$ cat config.mk
export PLATFORM = ihp-sg13g2
export DESIGN_NAME = cache_controller
export DESIGN_NICKNAME = d
export VERILOG_FILES = /design/src/rtl/cache_controller.sv
export SDC_FILE = /design/constraint.sdc
export NUM_CORES = 1
export LEC_CHECK = 0
export BUFFER_PORTS_ARGS = -buffer_cell sg13g2_buf_4
export CAP_MARGIN = 20
export CORE_ASPECT_RATIO = 2
export CORE_MARGIN = 20
export CORE_UTILIZATION = 54
export CTS_BUF_LIST = sg13g2_buf_4 sg13g2_buf_8 sg13g2_buf_16
export CTS_CLUSTER_SIZE = 6
export DETAILED_ROUTE_END_ITERATION = 8
export HOLD_SLACK_MARGIN = 0.12
export PLACE_DENSITY = 0.91
export SLEW_MARGIN = 5
export SYNTH_ARGS = -nofsm -noshare
export SYNTH_HDL_FRONTEND = slang
export SYNTH_SLANG_ARGS = --single-unit
$ cat constraint.sdc
create_clock -name clk -period 2.3 [get_ports clk]
set_clock_uncertainty 0.05 [all_clocks]
set_input_delay 0.23 -clock clk [delete_from_list [all_inputs] [get_ports clk]]
set_output_delay 0.23 -clock clk [all_outputs]
set_load 0.03 [all_outputs]
$ cat src/rtl/cache_controller.sv
// cache_controller: serializes CPU accesses across a 4-way cache and main memory, write-through with hit/miss statistics
module cache_controller #(
  parameter int TIMEOUT = 255,
  parameter int CNT_W = 16
) (
  input  logic             clk,
  input  logic             reset,
  input  logic             cpu_valid,
  output logic             cpu_ready,
  input  logic             cpu_we,
  input  logic [31:0]      cpu_addr,
  input  logic [31:0]      cpu_wdata,
  output logic [31:0]      cpu_rdata,
  output logic             cpu_resp,
  output logic             cpu_err,
  output logic             cache_read,
  output logic             cache_write,
  output logic [31:0]      cache_addr,
  output logic [31:0]      cache_wdata,
  input  logic             cache_hit,
  input  logic [31:0]      cache_rdata,
  output logic             mem_req,
  output logic             mem_we,
  output logic [31:0]      mem_addr,
  output logic [31:0]      mem_wdata,
  input  logic             mem_ack,
  input  logic [31:0]      mem_rdata,
  output logic [CNT_W-1:0] hit_count,
  output logic [CNT_W-1:0] miss_count
);
  localparam int TW = $clog2(TIMEOUT + 1);
  typedef enum logic [2:0] {IDLE, LOOKUP, MEM_RD, FILL, MEM_WR, CACHE_WR, RESP} state_t;
  state_t state_q, state_d;
  logic [TW-1:0] tmo_q, tmo_d;
  logic [31:0] addr_q, addr_d, wdata_q, wdata_d, cwdata_q, cwdata_d, rdata_q, rdata_d;
  logic err_q, err_d;
  logic [CNT_W-1:0] hit_q, hit_d, miss_q, miss_d;
  logic in_mem, tmo_last;
  assign in_mem = state_q == MEM_RD || state_q == MEM_WR;
  assign tmo_last = tmo_q == TW'(TIMEOUT - 1);
  assign cpu_ready = state_q == IDLE;
  assign cache_read = state_q == LOOKUP;
  assign cache_write = state_q == FILL || state_q == CACHE_WR;
  assign cpu_resp = state_q == RESP;
  assign mem_req = in_mem;
  assign mem_we = state_q == MEM_WR;
  assign cpu_rdata = rdata_q;
  assign cpu_err = err_q;
  assign cache_addr = addr_q;
  assign mem_addr = addr_q;
  assign mem_wdata = wdata_q;
  assign cache_wdata = cwdata_q;
  assign hit_count = hit_q;
  assign miss_count = miss_q;
  // Sequencing decisions; the wait counter restarts whenever a memory state is entered
  always_comb begin
    state_d = state_q;
    addr_d = addr_q;
    wdata_d = wdata_q;
    cwdata_d = cwdata_q;
    rdata_d = rdata_q;
    err_d = err_q;
    hit_d = hit_q;
    miss_d = miss_q;
    tmo_d = in_mem ? tmo_q + TW'(1) : '0;
    case (state_q)
      IDLE: if (cpu_valid) begin
        addr_d = cpu_addr;
        wdata_d = cpu_wdata;
        cwdata_d = cpu_we ? cpu_wdata : cwdata_q;
        err_d = 1'b0;
        state_d = cpu_we ? MEM_WR : LOOKUP;
      end
      LOOKUP: if (cache_hit) begin
        rdata_d = cache_rdata;
        hit_d = &hit_q ? hit_q : hit_q + CNT_W'(1);
        state_d = RESP;
      end else begin
        miss_d = &miss_q ? miss_q : miss_q + CNT_W'(1);
        state_d = MEM_RD;
      end
      MEM_RD: if (mem_ack) begin
        rdata_d = mem_rdata;
        cwdata_d = mem_rdata;
        state_d = FILL;
      end else if (tmo_last) begin
        rdata_d = '0;
        err_d = 1'b1;
        state_d = RESP;
      end
      MEM_WR: if (mem_ack) state_d = CACHE_WR;
      else if (tmo_last) begin
        rdata_d = '0;
        err_d = 1'b1;
        state_d = RESP;
      end
      FILL: state_d = RESP;
      CACHE_WR: state_d = RESP;
      RESP: state_d = IDLE;
      default: state_d = IDLE;
    endcase
  end
  // State and datapath registers; reset abandons any access in flight
  always_ff @(posedge clk or negedge reset) begin
    if (!reset) begin
      state_q <= IDLE;
      tmo_q <= '0;
      addr_q <= '0;
      wdata_q <= '0;
      cwdata_q <= '0;
      rdata_q <= '0;
      err_q <= 1'b0;
      hit_q <= '0;
      miss_q <= '0;
    end else begin
      state_q <= state_d;
      tmo_q <= tmo_d;
      addr_q <= addr_d;
      wdata_q <= wdata_d;
      cwdata_q <= cwdata_d;
      rdata_q <= rdata_d;
      err_q <= err_d;
      hit_q <= hit_d;
      miss_q <= miss_d;
    end
  end
endmodule

Word-level counts from Yosys, hierarchy flattened
Cells that the tools add are included.

word-level totals
  output and inout port bits = 199
  bits of input ports = 134
  logic and storage cells = 66
  register bits = 172

cells by class
  add/sub/neg operators = 3
  muxes and demuxes = 21
  reductions and logical operators = 16
  bitwise gates (word level) = 3
  equal/unequal tests = 14

operators by type and width
  operator                                               count
  2-to-1 mux 32 bit                                      7
  one-hot mux 32 bit (3 select lines)                    1
  one-hot mux 32 bit (2 select lines)                    1
  adder 16 x 1 -> 16 bit, second input constant          2
  AND reduction 16 bit                                   2
  2-to-1 mux 3 bit                                       6
  one-hot mux 3 bit (5 select lines)                     1
  == test 3 bit, second input constant                   3
  AND reduction 3 bit                                    3
  adder 8 x 1 -> 8 bit, second input constant            1
  == test 8 bit, second input constant                   1
  2-to-1 mux 8 bit                                       1
  inequality test 2 bit, second input constant           4
  AND reduction 4 bit                                    2
  == test 3 x 2 -> 1 bit, second input constant          2
  inequality test 2 x 1 -> 1 bit, second input constant  3
  nonzero test 2 bit                                     2
  OR reduction 2 bit                                     2
  == test 3 x 1 -> 1 bit, second input constant          1
  logical NOT 3 bit                                      1
  2-to-1 mux 1 bit                                       3
  NOT 1 bit                                              3
  nonzero test 3 bit                                     1
  logical OR 1 bit                                       2
  2 further kinds                                        2

Logic depth before layout (Yosys ltp)
Gate-level depths: netlist of run 1.

  word-level depth = 4
  mapped depth = 9
  gate-level depth less buffers = 5

Least setup slack after synthesis of run 1
Ideal clock, no wire load.

  path kind = register -> register
  from = register state_q[2]
  to = register addr_q[0], in the netlist cache_addr[0]
  period minus slack after synthesis = 1.365 ns
  path buffers = 4
  cell stages (with the launch flop) = 9
  slack = 0.935 ns
  library setup time = 0.120 ns
  required time = 2.130 ns
  data arrival time = 1.195 ns
  cell sequence = dfrbpq_1 buf_16 or2_1 buf_4 nor2_1 nand2_1 buf_4 buf_8 mux2_1

on the way
  word-level cells in the longest chain between the ends = 2

RTL lines
  item                                  RTL line  RTL
  from (decl)                           33        state_t state_q, state_d;
  from (signal assigned)                116       state_q <= state_d;
  logical NOT 3 bit                     --
  net cpu_ready                         9         output logic cpu_ready,
  AND reduction 2 bit (no source line)  --
  to (signal assigned)                  118       addr_q <= addr_d;
  to (decl)                             35        logic [31:0] addr_q, addr_d, wdata_q, wdata_d, cwdata_q, cwdata_d, rdata_q, rdata_d;

The timed path passes the listed nets, and every way through them passes these cells.
A chain may end at the register's enable or synchronous reset.

Final worst setup path of run 1
  from = register state_q[1]
  to = register rdata_q[15], in the netlist cpu_rdata[15]

on the way
  word-level cells in the longest chain between the ends = 3
  elaborated cells between the ends (all ways) = 8
  classes of those cells = 5 x eq/ne; 1 x mux; 2 x reduce/logical

RTL lines
  item                                                            RTL line  RTL
  == test 3 bit (tied with other cells)                           66        case (state_q)
  inequality test 2 bit (no source line) (tied with other cells)  --
  AND reduction 3 bit (no source line)                            --
  to (signal assigned)                                            121       rdata_q <= rdata_d;
  to (decl)                                                       35

Several ways; a longest one is shown, not always the timed one.

==> impl_metrics.tcl, run 1 <==
set metrics [dict create \
    cp-end-kind "flop" \
    gp_congestion 0.646 \
    synth_cell_types 32 \
    synth_seq_area_share 0.598 \
    dieArea_um2 41400 \
    synth_seq_cells 172 \
    ios 333 \
    drv_fanout 1 \
    synth_nets 767 \
    cts_htree_levels 5 \
    fmax_ghz 0.452 \
    dp_hpwl_mm 30.0 \
    coreArea_um2 25400 \
    syn_avg_cell_area_um2 22.3 \
    drive_gt1_frac 0.344 \
    final.min_clock_period_ns 2.21 \
    grt_pass1_wl_mm 73.2 \
    crit_start "state_q[1]" \
    r2r_start "state_q[1]" \
    grt_usage 0.165 \
    vias_per_cell 6.94 \
    taps 0 \
    maxCapViolCount 0 \
    period_share 0.961 \
    clock-sinks 172 \
    critical_path_class "flop to flop" \
    grt_max_degree 17 \
    synth_area_um2 14100 \
    cts_root_buf "buf_8" \
    vdd_drop_max_v 0.00809 \
    tightest_slew_ns 0.473 \
    required_ns 2.47 \
    crit_path_start_kind "flop" \
    rows 59 \
    drt-metal2-wl_mm 25.7 \
    crit_fanout 8 \
    register_area_um2 8430 \
    ys.flop_type "dfrbpq_1" \
    dieHeight_um 268 \
    area_growth_pct 59.9 \
    yosys-top-cells-count "172 x dfrbpq_1, 134 x mux2_1, 71 x o21ai_1, 43 x buf_1, 33 x a22oi_1" \
    cts_buffers 49 \
    arrival_ns 2.38 \
    nets 1292 \
    wl_metal4_mm 4.97 \
    vias 8102 \
    hold_start "mem_ack" \
    p_leak_uw 0.487 \
    synth.top_cell.area_share 0.598 \
    postRouteAntennaNets 0 \
    grt.overflow.total 0 \
    drt_wl_total_mm 51.6 \
    drtPass1Iterations 5 \
    path_clk_slew_ns 0.03 \
    hold_path_class "input port to flop" \
    first_global_vias 7986 \
    drtIter0Drc 681 \
    dr_wl_metal3_mm 20.8 \
    synth_top_cell_by_area "dfrbpq_1" \
    postSynthCellCount 633 \
    initial_utilization 0.555 \
    tns_ns 0 \
    slew_violations 0 \
    antenna_found_initial 0 \
    cts_setup_buffers 0 \
    violations "max-fanout violations" \
    slew-limit-headroom 0.811 \
    clock_latency_ns 0.38 \
    cts_tree "built" \
    synth_area_leaders "dfrbpq_1 60%, mux2_1 17%, o21ai_1 4.6%" \
    io_buffers 332 \
    fillCellCount 535 \
    clockBufferDepth 3 \
    wl_per_cell_um 44.2 \
    die_w_um 154 \
    multi_input_area_um2 4900 \
    setup_violations 0 \
    synth_most_common_cell "dfrbpq_1" \
    p_total_uw 15900 \
    rsz0062_at_grt "no" \
    hold_viol 0 \
    drc 0 \
    yosys_warnings 1 \
    status "complete, but fails checks" \
    antenna_cells 0 \
    p_per_area_nw_per_um2 706 \
]
==> worst max-delay path: stages (launching register included) <==
cell           delay, ns
dfrbpq_1            0.26
buf_1               0.16
xor2_1              0.17
nand2b_1            0.19
buf_2               0.18
buf_4               0.13
buf_1               0.15
a22oi_1             0.20
dlygate4sd3_1       0.46
o21ai_1             0.10
==> layout make-up <==
type / instances / share of cell area
flip-flops and latches: 172 / 0.374
clock buffers: 49 / 0.0668
multi-input cells: 382 / 0.218
clock inverters: 12 / 0.00290
repair buffers: 545 / 0.337
inverters: 8 / 0.00193
==> cells by family after synthesis <==
group,count (synthesis),synth area share
AOI/OAI and AO/OA,126,0.0855
DFF,172,0.598
and+or+nand+nor,102,0.0682
xor gates and xnor gates,20,0.0206
buffers and inverters,79,0.0551
muxes,134,0.173
==> per-stage QoR <==
stage               utilization  hold slack (ns)  instances  area, µm²  setup slack [ns]
floorplan                     -            0.243        633      14100             0.935
global placement          0.741            0.234        976      18800             0.539
detailed placement        0.741            0.238        976      18800             0.377
CTS                       0.887            0.127       1168      22500            0.0993
global route              0.888            0.182       1168      22500            0.0204
finish                    0.888            0.172       1168      22500            0.0889
==> worst paths after layout <==
kind / to / slack (ns) / depth (start not counted)
setup / recovery: cpu_rdata[15] / 0.09 / 9
hold / removal: cpu_err / 0.17 / 5
setup reg to reg: cpu_rdata[15] / 0.09 / 9
hold reg to reg: cpu_rdata[29] / 0.25 / 2
max in group asynchronous: mem_wdata[28] / 0.91 / 5
min in group asynchronous: mem_wdata[12] / 0.42 / 2
==> flip-flops by register name, summed over array words and instances (netlist names) <==
signal	cells
cache_addr	32
cache_wdata	32
cpu_rdata	32
mem_wdata	32
hit_count	16
miss_count	16
tmo_q	8
state_q	3
cpu_err	1
==> timing repair <==
action / CTS / global route
setup endpoints to repair: 0 / 11
hold buffers: 131 / 0
hold endpoints to repair: 124 / 0
resized for setup: 0 / 5
==> routing by layer <==
metal / vias up / global-route usage / part of all wire
Metal1: 3427 / - / -
Metal2: 4067 / 0.439 / 0.50
Metal3: 592 / 0.223 / 0.40
Metal4: 16 / 0.0270 / 0.096
Metal5: - / 0.000430 / 0.0024
==> layout by cell type, fill, tap and decap left out, types with 4 or more instances in the layout <==
master | netlist | layout
nand4_1 | 8 | 8
buf_1 | 43 | 72
mux2_1 | 134 | 134
buf_8 | 6 | 34
nor2_1 | 28 | 27
inv_1 | 8 | 20
nand2b_1 | 9 | 9
nor3_1 | 8 | 7
o21ai_1 | 71 | 71
or2_1 | 4 | 4
a21oi_1 | 21 | 21
a22oi_1 | 33 | 33
dfrbpq_1 | 172 | 172
buf_4 | 8 | 333
nand3_1 | 9 | 9
buf_2 | 13 | 8
nor3_2 | 5 | 6
nand2_1 | 13 | 13
and2_1 | 6 | 6
xor2_1 | 11 | 11
dlygate4sd3_1 | 0 | 131
xnor2_1 | 9 | 9
buf_16 | 1 | 16
==> report_power, final <==
group | switching, µW | total, µW | internal [µW]
clock network | 1090 | 3170 | 2080
registers | 679 | 6330 | 5650
logic | 3430 | 6400 | 2970
(Power assumes the default switching activity.)
==> inputs of run 2 (changes only) <==
--- a/config.mk
+++ b/config.mk
@@ -8,11 +8,11 @@
 export BUFFER_PORTS_ARGS = -buffer_cell sg13g2_buf_4
 export CAP_MARGIN = 20
 export CORE_ASPECT_RATIO = 2
-export CORE_MARGIN = 20
 export CORE_UTILIZATION = 54
 export CTS_BUF_LIST = sg13g2_buf_4 sg13g2_buf_8 sg13g2_buf_16
 export CTS_CLUSTER_SIZE = 6
 export DETAILED_ROUTE_END_ITERATION = 8
+export GPL_ROUTABILITY_DRIVEN = 0
 export HOLD_SLACK_MARGIN = 0.12
 export PLACE_DENSITY = 0.91
 export SLEW_MARGIN = 5
==> run 2 against run 1 <==
Compared with the run above: the flow still finishes with violations (max-fanout violations); hold slack improved by 0.0069 ns; first-iteration DRC count increased by 31%; total power decreased by 0.50%; clock power about the same; final area about the same; critical path type unchanged; highest routed layer unchanged.
==> impl_metrics.tcl, run 2 (synthesis results as in run 1) <==
set metrics [dict create \
    status "complete, but fails checks" \
    violations "max-fanout violations" \
    area_growth_pct 59.8 \
    drv_fanout 1 \
    drc 0 \
    wl_per_cell_um 42.8 \
    crit_start "state_q[0]" \
    cp-end-kind "flop" \
    slew_violations 0 \
    grt_max_degree 17 \
    crit_fanout 8 \
    seqPwrFrac 0.398 \
    required_ns 2.47 \
    setup_violations 0 \
    hold_viol 0 \
    io_buffers 332 \
    cts_root_buf "buf_8" \
    ff2ff_path_depth 9 \
    antenna_cells 0 \
    register_area_um2 8430 \
    tightest_slew_ns 0.402 \
    period_share 0.947 \
    vdd_drop_max_v 0.0199 \
    cts_tree "built" \
    vias_per_cell 6.88 \
    antenna_found_initial 0 \
    initial_utilization 0.546 \
    p_int_uw 10700 \
    dieHeight_um 263 \
    path_clk_slew_ns 0.03 \
    grt_pass1_wl_mm 71.5 \
    clock-sinks 172 \
    layout_common_cells "332 x buf_4, 172 x dfrbpq_1, 134 x mux2_1, 130 x dlygate4sd3_1, 71 x o21ai_1" \
    taps 0 \
    cts_buffers 49 \
    use_metal4 0.0236 \
    p_sw_uw 5110 \
    cts_htree_levels 5 \
    crit_path_start_kind "flop" \
    drtPass1Iterations 4 \
    p_per_area_nw_per_um2 702 \
    fillCellCount 608 \
    clock_latency_ns 0.37 \
    die_w_um 149 \
    drt_wl_total_mm 49.9 \
    p_comb_frac 0.402 \
    final.min_clock_period_ns 2.18 \
    postRouteAntennaNets 0 \
    dp_hpwl_mm 29.1 \
    drive_gt1_frac 0.348 \
    grt.overflow.total 0 \
    tns_ns 0 \
    arrival_ns 2.35 \
    busiest_layer "Metal2" \
    dieArea_um2 39300 \
    ios 333 \
    drtIter0Drc 889 \
    p_leak_uw 0.507 \
    grt_usage 0.169 \
    nets 1290 \
    critical_path_class "flop to flop" \
    clockBufferDepth 3 \
    fmax_ghz 0.459 \
    grt_util_metal2 0.452 \
    crit_end "cpu_rdata[10]" \
    netSwitchingFraction 0.323 \
    vias 8018 \
    hold_path_class "input port to asynchronous set/reset pin" \
    grtUsagemetal3 0.227 \
    r2r_start "state_q[0]" \
    power_frac_clock 0.200 \
    fin_area_um2 22500 \
    cts_setup_buffers 0 \
    multi_input_area_um2 4900 \
    slew-limit-headroom 0.840 \
    rsz0062_at_grt "no" \
    final_common_cell "buf_4" \
    first_global_vias 7903 \
    rrSetupSlack_ns 0.12 \
    rows 60 \
    maxCapViolCount 0 \
    coreArea_um2 25800 \
    regToRegEndpoint "cpu_rdata[10]" \
    placed_area_um2 18800 \
]
-- run 2: cell count changes in the layout (fill, tap and decap cells not counted) --
cell	previous run	this run
nor2_1	27	28
dlygate4sd3_1	131	130
buf_8	34	35
buf_2	8	13
nor2_2	1	0
buf_1	72	66
buf_4	333	332
-- run 2: per-stage QoR --
stage	util	cells	power, µW	setup slack (ns)	hold WS, ns
detailed placement	0.729	975	11700	0.400	0.239
finish	0.873	1166	15800	0.121	0.179
floorplan	-	633	9320	0.935	0.243
global route	0.873	1166	16300	0.00580	0.162
CTS	0.872	1166	15300	0.208	0.145
global placement	0.729	975	11600	0.541	0.232
-- run 2: final cells by class --
cell class,count,share of cell area
clock buffer,49,0.0668
clock inverter,12,0.00290
inverter,8,0.00193
multi-input combinational,382,0.217
sequential,172,0.374
timing repair buffer,543,0.337
-- run 2: worst min-delay path by stage --
| stage | startpoint | to | depth (start not counted) |
|---|---|---|---|
| finish | reset | cache_wdata[9] | 2 |
| global placement | cpu_rdata[10] | cpu_rdata[10] | 2 |
| detailed placement | cpu_rdata[28] | cpu_rdata[28] | 2 |
| floorplan | tmo_q[0] | tmo_q[0] | 1 |
| CTS | reset | cache_wdata[9] | 2 |
| global route | reset | cache_addr[6] | 2 |
-- run 2: timing repair --
item,in CTS,in global routing
setup endpoints to repair,0,11
hold buffers,130,0
resized for setup,0,5
hold endpoints to repair,126,0
-- run 2: critical path, cell delays in order (launching register included) --
cell and delay [ns]:
dfrbpq_1 0.23, buf_1 0.13, buf_1 0.16, nor3_1 0.21
buf_2 0.20, buf_1 0.22, buf_2 0.20, a22oi_1 0.09
dlygate4sd3_1 0.42, o21ai_1 0.12
-- run 2: layer usage --
layer   share of wire  routed length, µm
Metal2           0.51              25500
Metal3           0.40              19900
Metal5        0.00034                 17
Metal4          0.090               4500
-- run 2: power by group through the flow --
stage	sequential (µW)	clock [µW]	combinational (µW)
finish	6300	3170	6350
global route	6390	3280	6610
CTS	6210	3090	6020
detailed placement	6200	0	5550
global placement	6180	0	5430
floorplan	7080	0	2240
==> inputs of run 3 (changes only) <==
--- a/config.mk
+++ b/config.mk
@@ -5,6 +5,7 @@
 export SDC_FILE = /design/constraint.sdc
 export NUM_CORES = 1
 export LEC_CHECK = 0
+export ABC_AREA = 1
 export BUFFER_PORTS_ARGS = -buffer_cell sg13g2_buf_4
 export CAP_MARGIN = 20
 export CORE_ASPECT_RATIO = 2
@@ -14,7 +15,7 @@
 export DETAILED_ROUTE_END_ITERATION = 8
 export GPL_ROUTABILITY_DRIVEN = 0
 export HOLD_SLACK_MARGIN = 0.12
-export PLACE_DENSITY = 0.91
+export PLACE_DENSITY = 0.9
 export SLEW_MARGIN = 5
 export SYNTH_ARGS = -nofsm -noshare
 export SYNTH_HDL_FRONTEND = slang
==> run 3 against run 2 <==
Compared with the run above: the flow finishes with violations (max-fanout violations, negative setup slack); total power rose by 2.4%; final cell count up 16%; final area is 2.5% higher; register-to-register slack lost 0.17 ns; hold slack worse by 0.035 ns; flip-flop and latch count unchanged.
==> impl_metrics.tcl, run 3 <==
set metrics [dict create \
    final_cells 1350 \
    drtPass1Iterations 5 \
    drtIter0Drc 1295 \
    synth_seq_cells 172 \
    postSynthCellCount 812 \
    pre_cts_ws_ns 0.294 \
    antenna_found_initial 0 \
    grt.overflow.total 0 \
    yosys_warnings 1 \
    layout_common_cells "333 x buf_4, 172 x dfrbpq_1, 130 x dlygate4sd3_1, 104 x nand2_1, 78 x buf_1" \
    required_ns 2.47 \
    cts_htree_levels 5 \
    status "complete, but fails checks" \
    wl_metal4_mm 8.01 \
    dr_wl_metal3_mm 21.1 \
    clock_latency_ns 0.37 \
    initial_utilization 0.555 \
    synth_area_leaders "dfrbpq_1 58%, mux2_1 8.0%, nand2_1 5.2%" \
    cts_tree "built" \
    fillCellCount 607 \
    grt_usage 0.171 \
    fmax_ghz 0.427 \
    rows 60 \
    vdd_drop_max_v 0.00995 \
    synth_cell_types 30 \
    drive_gt1_frac 0.328 \
    synth_nets 946 \
    drt-metal2-wl_mm 26.0 \
    antenna_cells 0 \
    io_buffers 332 \
    synth_most_common_cell "dfrbpq_1" \
    critical_path_class "flop to flop" \
    ys.flop_type "dfrbpq_1" \
    drc 0 \
    drt_wl_total_mm 55.4 \
    crit_path_start_kind "flop" \
    nets 1474 \
    synth_seq_area_share 0.581 \
    arrival_ns 2.52 \
    grt_pass1_wl_mm 75.6 \
    p_per_area_nw_per_um2 702 \
    vias_per_cell 6.83 \
    maxCapViolCount 0 \
    synth_area_um2 14500 \
    register_area_um2 8430 \
    placed_area_um2 19400 \
    period_share 1.02 \
    violations "max-fanout violations, negative setup slack" \
    drv_fanout 1 \
    final_common_cell "buf_4" \
    placedCellCount 1159 \
    slew_violations 0 \
    dieArea_um2 40200 \
    grt_max_degree 17 \
    syn_avg_cell_area_um2 17.9 \
    area_growth_pct 59.2 \
    slew-limit-headroom 0.777 \
    whs_ns 0.145 \
    setup_violations 2 \
    tns_ns -0.0768 \
    path_clk_slew_ns 0.03 \
    wl_per_cell_um 41.0 \
    rrSetupSlack_ns -0.04 \
    synth.top_cell.area_share 0.581 \
    postRouteAntennaNets 0 \
    cts_root_buf "buf_8" \
    first_global_vias 8980 \
    cp-end-kind "flop" \
    clockBufferDepth 3 \
    synth_top_cell_by_area "dfrbpq_1" \
    cts_setup_buffers 0 \
    hold_viol 0 \
    fin_area_um2 23100 \
    taps 0 \
    hold_path_class "input port to flop" \
    final.min_clock_period_ns 2.34 \
    die_w_um 151 \
    fin_ws_ns -0.0445 \
    yosys-top-cells-count "172 x dfrbpq_1, 104 x nand2_1, 72 x a21oi_1, 69 x buf_1, 64 x mux2_1" \
    dieHeight_um 267 \
    dp_hpwl_mm 30.8 \
    crit_fanout 8 \
    multi_input_area_um2 5100 \
    tightest_slew_ns 0.560 \
    clock-sinks 172 \
    coreArea_um2 26100 \
    vias 9215 \
    cts_buffers 49 \
    p_leak_uw 0.492 \
    ios 333 \
]
==> run 3: changes by cell type after synthesis, sizes merged, moves of 9 or more <==
cell / change
nand2: +129
mux2: -70
inv: +56
a21oi: +51
nor2: +35
o21ai: -33
nand3: +22
nor2b: +10
nand2b: -9
==> run 3: area by class of cell <==
class	count	share of cell area
inverter	64	0.0153
timing repair buffer	553	0.331
multi-input combinational	500	0.221
sequential	172	0.365
clock buffer	49	0.0652
clock inverter	12	0.00283
==> run 3: cell families (layout without fill, tap and decap cells) <==
group                  Yosys count  after routing  share of synthesized area
AO/OA/AOI/OAI                  145            145                     0.0957
XOR/XNOR                        15             15                     0.0150
buffers and inverters          140            678                     0.0672
flip-flops                     172            172                      0.581
multiplexers                    64             64                     0.0801
AND/OR/NAND/NOR                276            276                      0.161
==> run 3: routing by layer <==
layer   up-vias  share of wire  track usage
Metal5        -         0.0046            0
Metal4       40           0.14       0.0419
Metal3      908           0.38        0.233
Metal2     4383           0.47        0.428
Metal1     3884              -            -
==> run 3: power breakdown <==
part | switching, µW | internal [µW]
clock network | 1080 | 2080
logic | 3950 | 2610
registers | 716 | 5760
total | 5750 | 10400
==> run 3: final timing paths <==
kind / startpoint / cells past startpoint / end
min reg2reg: tmo_q[0] / 1 / tmo_q[0]
max in group asynchronous: reset / 5 / cache_wdata[5]
max: state_q[2] / 10 / cache_wdata[10]
min in group asynchronous: reset / 2 / mem_wdata[18]
max reg2reg: state_q[2] / 10 / cache_wdata[10]
min: mem_rdata[1] / 5 / cache_wdata[1]
==> run 3: through the flow <==
step	power [µW]	util
final	16200	0.883
after global placement	11900	0.742
after CTS	15400	0.883
after floorplan	9320	-
after global routing	16600	0.883
after detailed placement	12000	0.742
==> run 3: critical path, cell delays in order, from the launching register on <==
cell      delay [ns]
dfrbpq_1        0.27
nor2_1          0.09
inv_1           0.13
nor2_1          0.16
inv_1           0.12
nor2_1          0.10
nor4_1          0.49
buf_1           0.31
buf_1           0.24
nor2_1          0.10
a21oi_1         0.12
==> run 3: repair_timing <==
action	4_1_cts	5_1_grt
endpoints found under the setup margin	0	5
hold endpoints to repair	138	0
resized for setup	0	6
hold buffers	130	0
